<file path="src/rtl/vec_mul_pkg.sv">
// Shared types and default geometry for the vector-multiplier job sequencer.
// Imported by the sequencer, its interface and its delay line.
package vec_mul_pkg;

  localparam int ADDRESSSIZE_DEF = 10;
  localparam int PIPE_LAT_DEF    = 2;
  localparam int RELOAD_CYC_DEF  = 1;

  typedef enum logic [2:0] {
    IDLE   = 3'd0,
    WAIT_W = 3'd1,
    RELOAD = 3'd2,
    STREAM = 3'd3,
    DRAIN  = 3'd4,
    DONE   = 3'd5
  } seq_state_e;

endpackage

</file>
<file path="src/rtl/vec_mul_sequencer_if.sv">
// Datapath-facing bundle of the sequencer: Weight FIFO, PE reload, UB reads
// and Result SRAM writes. The master side is the sequencer.
interface vec_mul_sequencer_if
  import vec_mul_pkg::*;
#(
  parameter int ADDRESSSIZE = ADDRESSSIZE_DEF
);

  logic                   fifo_empty;
  logic                   fifo_read_enable;
  logic                   weight_reload;
  logic [ADDRESSSIZE-1:0] ub_address;
  logic                   ub_valid;
  logic                   res_write_enable;
  logic [ADDRESSSIZE-1:0] res_address;

  modport master (
    input  fifo_empty,
    output fifo_read_enable,
    output weight_reload,
    output ub_address,
    output ub_valid,
    output res_write_enable,
    output res_address
  );

  modport slave (
    output fifo_empty,
    input  fifo_read_enable,
    input  weight_reload,
    input  ub_address,
    input  ub_valid,
    input  res_write_enable,
    input  res_address
  );

endinterface

</file>
<file path="src/rtl/vec_mul_sequencer_delay.sv">
// Fixed-depth valid shift register built from plain dff stages; clear empties
// every stage on the next edge so in-flight issues never turn into writes.
module valid_delay_line
  import vec_mul_pkg::*;
#(
  parameter int DEPTH = PIPE_LAT_DEF
)(
  input  logic clk,
  input  logic rst,
  input  logic clear,
  input  logic vld_in,
  output logic vld_out
);

  logic [DEPTH-1:0] vld_p;

  if (DEPTH == 1) begin : g_single
    always_ff @(posedge clk) begin
      if (rst || clear) vld_p <= '0;
      else              vld_p <= vld_in;
    end
  end else begin : g_chain
    always_ff @(posedge clk) begin
      if (rst || clear) vld_p <= '0;
      else              vld_p <= {vld_p[DEPTH-2:0], vld_in};
    end
  end

  assign vld_out = vld_p[DEPTH-1];

endmodule

</file>
<file path="src/rtl/vec_mul_sequencer.sv">
// Runs one matrix-vector job: pop a weight tile, reload the PE array, stream
// N UB addresses and write each delayed result into Result SRAM.
module vec_mul_sequencer
  import vec_mul_pkg::*;
#(
  parameter int ADDRESSSIZE = ADDRESSSIZE_DEF,
  parameter int PIPE_LAT    = PIPE_LAT_DEF,
  parameter int RELOAD_CYC  = RELOAD_CYC_DEF
)(
  input  logic                   clk,
  input  logic                   rstn,
  input  logic                   start,
  input  logic                   abort,
  input  logic [ADDRESSSIZE-1:0] vec_count,
  input  logic [ADDRESSSIZE-1:0] src_base,
  input  logic [ADDRESSSIZE-1:0] dst_base,
  output logic                   busy,
  output logic                   done,
  vec_mul_sequencer_if.master    dp
);

  localparam int             RW          = (RELOAD_CYC > 1) ? $clog2(RELOAD_CYC) : 1;
  localparam logic [RW-1:0]  RELOAD_LAST = RW'(RELOAD_CYC - 1);
  localparam logic [ADDRESSSIZE-1:0] ONE = ADDRESSSIZE'(1);

  seq_state_e state_q, state_d;

  logic [ADDRESSSIZE-1:0] vec_count_q, src_base_q, dst_base_q;
  logic [ADDRESSSIZE-1:0] issue_cnt_q, wr_cnt_q;
  logic [RW-1:0]          reload_cnt_q;

  logic job_start, issue_now, write_now, last_issue, last_write;

  assign job_start  = (state_q == IDLE) && start && !abort;
  assign issue_now  = (state_q == STREAM);
  assign last_issue = (issue_cnt_q == vec_count_q - ONE);
  assign last_write = write_now && (wr_cnt_q + ONE == vec_count_q);

  always_ff @(posedge clk) begin
    if (rstn) state_q <= IDLE;
    else      state_q <= state_d;
  end

  always_comb begin
    state_d = state_q;
    if (abort) begin
      state_d = IDLE;
    end else begin
      unique case (state_q)
        IDLE:    if (start) state_d = (vec_count == '0) ? DONE : WAIT_W;
        WAIT_W:  if (!dp.fifo_empty) state_d = RELOAD;
        RELOAD:  if (reload_cnt_q == RELOAD_LAST) state_d = STREAM;
        STREAM:  if (last_issue) state_d = DRAIN;
        DRAIN:   if (last_write) state_d = DONE;
        DONE:    state_d = IDLE;
        default: state_d = IDLE;
      endcase
    end
  end

  // Job parameters are plain data: captured once per accepted start.
  always_ff @(posedge clk) begin
    if (job_start) begin
      vec_count_q <= vec_count;
      src_base_q  <= src_base;
      dst_base_q  <= dst_base;
    end
  end

  always_ff @(posedge clk) begin
    if (rstn || abort || job_start) begin
      reload_cnt_q <= '0;
      issue_cnt_q  <= '0;
      wr_cnt_q     <= '0;
    end else begin
      if (state_q == RELOAD) reload_cnt_q <= reload_cnt_q + RW'(1);
      if (issue_now)         issue_cnt_q  <= issue_cnt_q + ONE;
      if (write_now)         wr_cnt_q     <= wr_cnt_q + ONE;
    end
  end

  // Write path: issue strobe delayed by the datapath latency, independent of state.
  valid_delay_line #(
    .DEPTH (PIPE_LAT)
  ) u_vld_delay (
    .clk     (clk),
    .rst     (rstn),
    .clear   (abort),
    .vld_in  (issue_now),
    .vld_out (write_now)
  );

  assign busy = (state_q != IDLE);
  assign done = (state_q == DONE);

  assign dp.fifo_read_enable = (state_q == WAIT_W) && !dp.fifo_empty;
  assign dp.weight_reload    = (state_q == RELOAD);
  assign dp.ub_valid         = issue_now;
  assign dp.ub_address       = issue_now ? src_base_q + issue_cnt_q : '0;
  assign dp.res_write_enable = write_now;
  assign dp.res_address      = write_now ? dst_base_q + wr_cnt_q : '0;

endmodule

</file>
<file path="src/flat_wrapper.sv">
// flat-port wrapper written by rule: the top's interface ports become plain ports
module vec_mul_sequencer_flat import vec_mul_pkg::*;
#(
  parameter int ADDRESSSIZE = ADDRESSSIZE_DEF,
  parameter int PIPE_LAT    = PIPE_LAT_DEF,
  parameter int RELOAD_CYC  = RELOAD_CYC_DEF
)
  (clk, rstn, start, abort, vec_count, src_base, dst_base, busy, done, dp_fifo_empty, dp_fifo_read_enable, dp_weight_reload, dp_ub_address, dp_ub_valid, dp_res_write_enable, dp_res_address);
  vec_mul_sequencer_if #(.ADDRESSSIZE(ADDRESSSIZE)) dp_i ();
  input  logic clk;
  input  logic rstn;
  input  logic start;
  input  logic abort;
  input  logic [ADDRESSSIZE-1:0] vec_count;
  input  logic [ADDRESSSIZE-1:0] src_base;
  input  logic [ADDRESSSIZE-1:0] dst_base;
  output logic busy;
  output logic done;
  input wire logic [$bits(dp_i.fifo_empty)-1:0] dp_fifo_empty;
  output wire logic [$bits(dp_i.fifo_read_enable)-1:0] dp_fifo_read_enable;
  output wire logic [$bits(dp_i.weight_reload)-1:0] dp_weight_reload;
  output wire logic [$bits(dp_i.ub_address)-1:0] dp_ub_address;
  output wire logic [$bits(dp_i.ub_valid)-1:0] dp_ub_valid;
  output wire logic [$bits(dp_i.res_write_enable)-1:0] dp_res_write_enable;
  output wire logic [$bits(dp_i.res_address)-1:0] dp_res_address;
  assign dp_i.fifo_empty = dp_fifo_empty;
  assign dp_fifo_read_enable = dp_i.fifo_read_enable;
  assign dp_weight_reload = dp_i.weight_reload;
  assign dp_ub_address = dp_i.ub_address;
  assign dp_ub_valid = dp_i.ub_valid;
  assign dp_res_write_enable = dp_i.res_write_enable;
  assign dp_res_address = dp_i.res_address;
  vec_mul_sequencer #(.ADDRESSSIZE(ADDRESSSIZE), .PIPE_LAT(PIPE_LAT), .RELOAD_CYC(RELOAD_CYC)) u_core (.clk(clk), .rstn(rstn), .start(start), .abort(abort), .vec_count(vec_count), .src_base(src_base), .dst_base(dst_base), .busy(busy), .done(done), .dp(dp_i));
endmodule
</file>
<file path="config.mk">
export PLATFORM = asap7
export DESIGN_NAME = vec_mul_sequencer_flat
export DESIGN_NICKNAME = d
export VERILOG_FILES = /design/src/rtl/vec_mul_pkg.sv /design/src/rtl/vec_mul_sequencer_if.sv /design/src/rtl/vec_mul_sequencer_delay.sv /design/src/rtl/vec_mul_sequencer.sv /design/src/flat_wrapper.sv
export SDC_FILE = /design/constraint.sdc
export NUM_CORES = 1
export LEC_CHECK = 0
export BUFFER_PORTS_ARGS = -buffer_cell BUFx2_ASAP7_75t_R
export CORE_ASPECT_RATIO = 1.25
export CORE_MARGIN = 1
export CORE_UTILIZATION = 55
export CORNER = TC
export DETAILED_ROUTE_END_ITERATION = 12
export GPL_TIMING_DRIVEN = 0
export HOLD_SLACK_MARGIN = 10.0
export PLACE_DENSITY = 0.78
export SLEW_MARGIN = 20
export SYNTH_ARGS = -nofsm -noshare
export SYNTH_HDL_FRONTEND = slang
export SYNTH_HIERARCHICAL = 1
export SYNTH_MINIMUM_KEEP_SIZE = 0
export SYNTH_SLANG_ARGS = --single-unit
</file>
<file path="constraint.sdc">
# times in ps, capacitances in fF
create_clock -name clk -period 600 [get_ports clk]
set_clock_uncertainty 20 [all_clocks]
set_input_delay 30 -clock clk [delete_from_list [all_inputs] [get_ports clk]]
set_output_delay 30 -clock clk [all_outputs]
set_load 2 [all_outputs]
</file>
---- After elaboration in Yosys (flattened, before gate mapping) ----
Cells that the tools add are included.
operators by class
  equal/unequal tests ..................... 12
  reductions and logical operators ........ 13
  multiplexer cells ....................... 9
  add/subtract/negate cells ............... 6
operators with widths
  cell                                                                     number
  10-bit by 1-bit adder with 10-bit output, second input constant          2
  10-bit adder                                                             2
  10-bit == test                                                           2
  10-bit 2-to-1 mux                                                        2
  3-bit 2-to-1 mux                                                         6
  3-bit one-hot mux with 5 select lines                                    1
  10-bit zero test                                                         1
  10-bit by 1-bit subtractor with 10-bit output, second input constant     1
  2-bit inequality test, second input constant                             4
  3-bit by 2-bit == test with 1-bit output, second input constant          2
  3-bit == test, second input constant                                     2
  5-bit AND reduction                                                      1
  1-bit logical AND                                                        4
  3-bit by 1-bit == test with 1-bit output, second input constant          1
  3-bit zero test                                                          1
  3-bit nonzero test                                                       1
  1-bit zero test                                                          2
  1-bit logical OR                                                         2
  2-bit by 1-bit inequality test with 1-bit output, second input constant  1
  2-bit OR reduction                                                       1
  1-bit adder, second input constant                                       1
word-level totals
  register bits after elaboration ......... 56
  input port bits ......................... 35
  output and inout bits ................... 26
  word-level logic and storage cells ...... 48

---- Logic depth before layout (Yosys ltp) ----
Gate-level depths: netlist of the first run.
  word-level depth ........................ 5
  mapped depth ............................ 11
  mapped depth without buffers ............ 10

---- Hierarchy ----
Netlist of the first run, hierarchy kept.
by module, submodules not included
  module             times used  seq. area each (µm²)  area each (µm²)  cells each
  vec_mul_sequencer  1           15.746                54.063           418
  valid_delay_line   1           0.583                 0.948            8

---- Worst setup path after synthesis of the first run ----
Ideal clock, no wire load.
  kind .................................... reg2out
  start point ............................. register u_core.wr_cnt_q[0]
  end point ............................... output port dp_res_address[9]
  setup slack ............................. 162.5 ps
  data required time ...................... 550.0 ps
  stages on the path, launching flop included .. 12
  buffers on the path ..................... 1
  arrival time ............................ 387.5 ps
  path through ............................ DFFHQNx1 BUFx2 OR2x2 FAx1 FAx1 MAJx2 OA221x2 OR3x1 MAJx2 MAJx2 XNOR2x2 AND2x2
between the ends
  longest elaborated chain between the ends .. 2
ends and longest elaborated chain
  item                    line                      text
  from (decl)             vec_mul_sequencer.sv:29   logic [ADDRESSSIZE-1:0] issue_cnt_q, wr_cnt_q;
  from (signal assigned)  vec_mul_sequencer.sv:78   if (write_now) wr_cnt_q <= wr_cnt_q + ONE;
  10-bit adder            vec_mul_sequencer.sv:101  assign dp.res_address = write_now ? dst_base_q + wr_cnt_q : '0;
  10-bit 2-to-1 mux       vec_mul_sequencer.sv:101
  to (decl)               flat_wrapper.sv:25        output wire logic [$bits(dp_i.res_address)-1:0] dp_res_address;
Every way passes these cells.

---- Worst setup path after layout of the first run ----
Same ends and word-level chain as after synthesis.

==> impl_metrics.toml, run 1 <==
[clocking]
clockBufferDepth = 2
cts_buffers = 5
htree_levels = 2
clkLatencyLatePin_ps = 61
cts_tree = "built"
path_clk_slew_ps = 33
cts_root_buf = "BUFx4"
cts.sinks = 56

[route]
via_per_inst = 6.17
wl_per_cell_um = 1.61
ant_nets = 0
drt-initial-drc-count = 80
dr.pass1.iters = 4
vias = 4165
post-route-drc-count = 0
drt-total-wl_um = 1080

[timing]
setup_tns_ps = 0
rsz0062_at_grt = "no"
max_freq_mhz = 1850
min_period_ps = 542
setup-violations-final = 0
hold_violations = 0
tightest_slew_ps = 89.2
slew_violations = 0
whs_ps = 14.4
slew_headroom_pct = 72.1
final.period_utilization_pct = 90.3

[power_and_ir_drop]
power.total_uw = 318
vdd_ir_drop_max_mv = 2.27
p_leak_nw = 64.3
power-per-cell-area_nw_per_um2 = 4520

[die]
start_util_pct = 55.8
ios = 61
die_h_um = 13.2
die_w_um = 10.9
rows = 41
die_area_um2 = 144
core_area_um2 = 98.6

[layout]
fill_cells = 479
design_area_um2 = 70.2
fin_nets = 631
drive_gt1_share_pct = 56.7
areaGrowthSynthToFinish_pct = 27.6
diodes = 0

[logic_synthesis]
synth_nets = 465
ys_types = 32
synth_seq_cells = 56
async_flop_share_pct = 0
yosys_warnings = 34
ys_top_cells_by_count = "56 x DFFHQNx1, 42 x XNOR2x2, 40 x AO21x1"
avgSynthCellArea_um2 = 0.129
yosys.area.top_type = "DFFHQNx1"
syn-cell-area_um2 = 55.0
synth_top_area_share_pct = 29.7
synthTopCellsByArea = "DFFHQNx1 30%, XNOR2x2 12%, AO21x1 6.4%, NOR2x1 6.2%, XOR2x2 5.8%"
synthFlopType = "DFFHQNx1"
syn_inst = 426
yosysMostFrequentCell = "DFFHQNx1"
ys_seq_area_share_pct = 29.7

[critical_path]
crit_path_end_kind = "output pin"
cp_max_fo = 9
worst_ep_arrival_time_ps = 492
crit_required_ps = 550
cp-start-kind = "flop"
critical_path_class = "reg2out"

[placed_design]
gp_congestion = 0.540
port_buffers = 60
placed_area_um2 = 61.8
dp.final_hpwl_um = 762

[flow_run]
drv_cap = 0

[grt]
grt_max_degree = 18
overflow = 0
grt_first_pass_wirelength_um = 1830
grt_use_total_pct = 9.55
grt_pass1_vias = 4236

[worst_hold_path]
hp-class = "in2reg"

[outcome]
status = "completed"
final timing paths:
kind | startpoint | endpoint | slack, ps | depth (start not counted)
max | u_core/wr_cnt_q[0]$_SDFFE_PP0P_ | dp_res_address[9] | 58 | 12
min | rstn | u_core/u_vld_delay/vld_p[1]$_SDFF_PP0_ | 14 | 6
max reg2reg | u_core/state_q[2]$_SDFFE_PP0P_ | u_core/issue_cnt_q[9]$_SDFFE_PP0P_ | 195 | 8
min reg2reg | u_core/u_vld_delay/vld_p[0]$_SDFF_PP0_ | u_core/u_vld_delay/vld_p[1]$_SDFF_PP0_ | 50 | 3
cell type report:
| cell class | count | area, um^2 | share of cell area (%) |
|---|---|---|---|
| plain buffers | 31 | 2.30 | 3.28 |
| clock buffers | 7 | 1.15 | 1.64 |
| clock inverters | 1 | 0.0729 | 0.104 |
| inverters | 26 | 1.17 | 1.66 |
| multi-input cells | 313 | 35.2 | 50.1 |
| flip-flops and latches | 56 | 16.3 | 23.3 |
| well taps | 82 | 2.39 | 3.41 |
| repair buffers | 159 | 11.6 | 16.5 |
registers in the layout, summed over array words and instances (netlist names):
signal	count
u_core/reload_cnt_q	1
u_core/u_vld_delay/vld_p	2
u_core/vec_count_q	10
u_core/src_base_q	10
u_core/dst_base_q	10
u_core/state_q	3
u_core/issue_cnt_q	10
u_core/wr_cnt_q	10
layout by cell type, fill, tap and decap left out, types with 2 or more instances in the layout:
| cell | instances |
|---|---|
| BUFx2 | 187 |
| DFFHQNx1 | 56 |
| XNOR2x2 | 42 |
| AO21x1 | 40 |
| NOR2x1 | 39 |
| AND3x1 | 29 |
| INVx1 | 24 |
| AND2x2 | 24 |
| XOR2x2 | 20 |
| NAND2x1 | 18 |
| OR3x1 | 17 |
| MAJx2 | 14 |
| OR2x2 | 13 |
| OA21x2 | 7 |
| OAI21x1 | 7 |
| BUFx4 | 5 |
| OA211x2 | 5 |
| AND4x1 | 5 |
| OR4x1 | 5 |
| OA22x2 | 4 |
| AOI21x1 | 4 |
| AND5x1 | 4 |
| FAx1 | 4 |
| BUFx3 | 3 |
| OR5x1 | 3 |
| INVx2 | 2 |
| AO211x2 | 2 |
| OA221x2 | 2 |
logic make-up (layout without fill, tap and decap cells):
family                     Yosys count  count (layout)  share of synthesized area (%)
and+or+nand+nor                    159             159                           26.2
buffers and inverters               57             224                           6.31
AOI/OAI and AO/OA                   73              73                           14.6
adders and majority gates           18              18                           4.82
xor gates and xnor gates            63              63                           18.4
DFF                                 56              56                           29.7
routing by layer:
metal / global-route usage, % / vias to the layer above / wire length (um)
M1: - / 1734 / -
M2: 17.6 / 2206 / 352
M3: 22.1 / 176 / 608
M4: 2.57 / 49 / 66
M5: 3.70 / 0 / 55
M6: 0 / 0 / 0
M7: 0 / - / 0
per-stage QoR:
step	setup slack (ps)	instances	utilization, %
finish	58.2	675	71.2
global route	39.1	675	71.2
CTS	56.4	675	71.2
detailed placement	128	568	62.6
global placement	131	568	62.6
floorplan	162	426	-
power breakdown:
| group | total, mW | internal, mW | switching [mW] | leakage (nW) |
|---|---|---|---|---|
| Combinational | 0.0995 | 0.0632 | 0.0363 | 50.0 |
| Sequential | 0.141 | 0.126 | 0.0149 | 12.6 |
| Clock | 0.0771 | 0.0395 | 0.0376 | 1.70 |
| Total | 0.318 | 0.229 | 0.0889 | 64.3 |
worst max-delay path: stages, from the launching register on:
cell and delay, ps:
DFFHQNx1 54, BUFx2 34, OR2x2 30, FAx1 33, FAx1 40, MAJx2 40, OA221x2 33, OR3x1 37
MAJx2 32, MAJx2 29, XNOR2x2 29, AND2x2 18, BUFx2 20
timing repair:
item                      4_1_cts  5_1_grt
hold endpoints to repair       35        0
gates resized for setup         0        0
hold buffers                   99        0
setup buffers                   0        0
(Power assumes the default switching activity.)
==> run 2, diff against run 1 <==
Settings changed: MAX_ROUTING_LAYER set to M5.
==> run 2 against run 1 <==
Flip-flop and latch count unchanged. Highest routed layer unchanged. Critical path depth unchanged. Critical path type unchanged. Final cell count unchanged. Clock power about the same. Largest cell class unchanged. First-iteration DRC count decreased by 48%. Sequential power about the same. Sequential share of layout area unchanged. Power about the same. Via count decreased by 0.31%. Clock-buffer cell count unchanged. Setup slack improved by 0.12 ps. Wire length decreased by 0.18%.
==> impl_metrics.toml, run 2 (synthesis results as in run 1) <==
[layout]
drive_gt1_share_pct = 56.7
final_common_cell = "BUFx2"
diodes = 0
final_cell_mix = "187 x BUFx2, 56 x DFFHQNx1, 42 x XNOR2x2"
fill_cells = 479
fin_nets = 631
areaGrowthSynthToFinish_pct = 27.6
post-route-util_pct = 71.2
design_area_um2 = 70.2

[timing]
rsz0062_at_grt = "no"
tightest_slew_ps = 87.7
hold_violations = 0
final.period_utilization_pct = 90.3
slew_violations = 0
min_period_ps = 542
slew_headroom_pct = 72.6
setup_tns_ps = 0
setup-violations-final = 0
max_freq_mhz = 1850

[worst_hold_path]
hp-class = "in2reg"
hp-start = "rstn"

[placed_design]
gp_congestion = 0.569
dp.final_hpwl_um = 762
port_buffers = 60
placed_area_um2 = 61.8

[flow_run]
drv_cap = 0

[route]
vias = 4152
ant_nets = 0
post-route-drc-count = 0
wl_per_cell_um = 1.60
dr.pass1.iters = 3
drt-initial-drc-count = 42
drt-total-wl_um = 1080
via_per_inst = 6.15

[grt]
grt_busiest_layer = "M3"
grt_use_total_pct = 12.4
overflow = 0
use_m3_pct = 22.5
grtUsagem4_pct = 2.21
use_m2_pct = 17.9
grt_pass1_vias = 4206
grt_max_degree = 18
grt_first_pass_wirelength_um = 1840

[clocking]
cts_buffers = 5
cts_root_buf = "BUFx4"
htree_levels = 2
cts_tree = "built"
cts_setup_buffers = 0
cts.sinks = 56
clkLatencyLatePin_ps = 61
path_clk_slew_ps = 33
clockBufferDepth = 2

[die]
die_area_um2 = 144
core_area_um2 = 98.6
start_util_pct = 55.8
rows = 41
die_h_um = 13.2
ios = 61
die_w_um = 10.9

[critical_path]
cp-start-kind = "flop"
critical_path_class = "reg2out"
worst_ep_arrival_time_ps = 492
crit_required_ps = 550
cp-startpoint = "u_core/wr_cnt_q[0]$_SDFFE_PP0P_"
reg2reg_from = "u_core/state_q[2]$_SDFFE_PP0P_"
cp_max_fo = 9
crit_path_end_kind = "output pin"

[power_and_ir_drop]
vdd_ir_drop_max_mv = 2.28
power-per-cell-area_nw_per_um2 = 4530
p_leak_nw = 64.3

[outcome]
status = "completed"
-- run 2: cell counts in the layout (fill, tap and decap cells not counted) --
No cell type changed its count.
-- run 2: what timing repair did --
action,4_1_cts,5_1_grt
hold endpoints to repair,35,0
gates resized for setup,0,0
hold buffers,99,0
-- run 2: report_power, final --
| group | switching [mW] | total, mW | internal [mW] |
|---|---|---|---|
| Clock | 0.0378 | 0.0773 | 0.0395 |
| Combinational | 0.0364 | 0.0996 | 0.0632 |
| Sequential | 0.0149 | 0.141 | 0.126 |
-- run 2: per-stage QoR --
step,std cells,setup WS (ps),hold slack (ps),total power [mW]
global route,675,39.1,13.0,0.326
detailed placement,568,128,35.1,0.226
CTS,675,56.3,12.1,0.316
finish,675,58.3,14.1,0.318
floorplan,426,162,16.2,0.215
global placement,568,131,34.9,0.225
-- run 2: final cells by class --
class	instances	area [um^2]	share of cell area [%]
clock buffers	7	1.15	1.64
inverters	26	1.17	1.66
plain buffers	31	2.30	3.28
well taps	82	2.39	3.41
flip-flops and latches	56	16.3	23.3
multi-input cells	313	35.2	50.1
repair buffers	159	11.6	16.5
clock inverters	1	0.0729	0.104
-- run 2: routing by layer --
metal  part of all wire [%]  wire [um]
M2                       33        362
M3                       57        612
M4                      5.4         58
M5                      4.4         48
M6                        0          0
M7                        0          0
-- run 2: final timing paths --
check                           cells after the start  slack (ps)                                endpoint
worst max register to register                      8         197      u_core/issue_cnt_q[9]$_SDFFE_PP0P_
worst min register to register                      3          50  u_core/u_vld_delay/vld_p[1]$_SDFF_PP0_
worst max-delay path                               12          58                       dp_res_address[9]
worst min-delay path                                6          14  u_core/u_vld_delay/vld_p[1]$_SDFF_PP0_
-- run 2: worst max-delay path, cell delays in order, from the launching register on --
cell and delay, ps:
DFFHQNx1 54, BUFx2 34, OR2x2 30, FAx1 33, FAx1 40, MAJx2 40
OA221x2 33, OR3x1 37, MAJx2 32, MAJx2 29, XNOR2x2 29, AND2x2 18
BUFx2 20
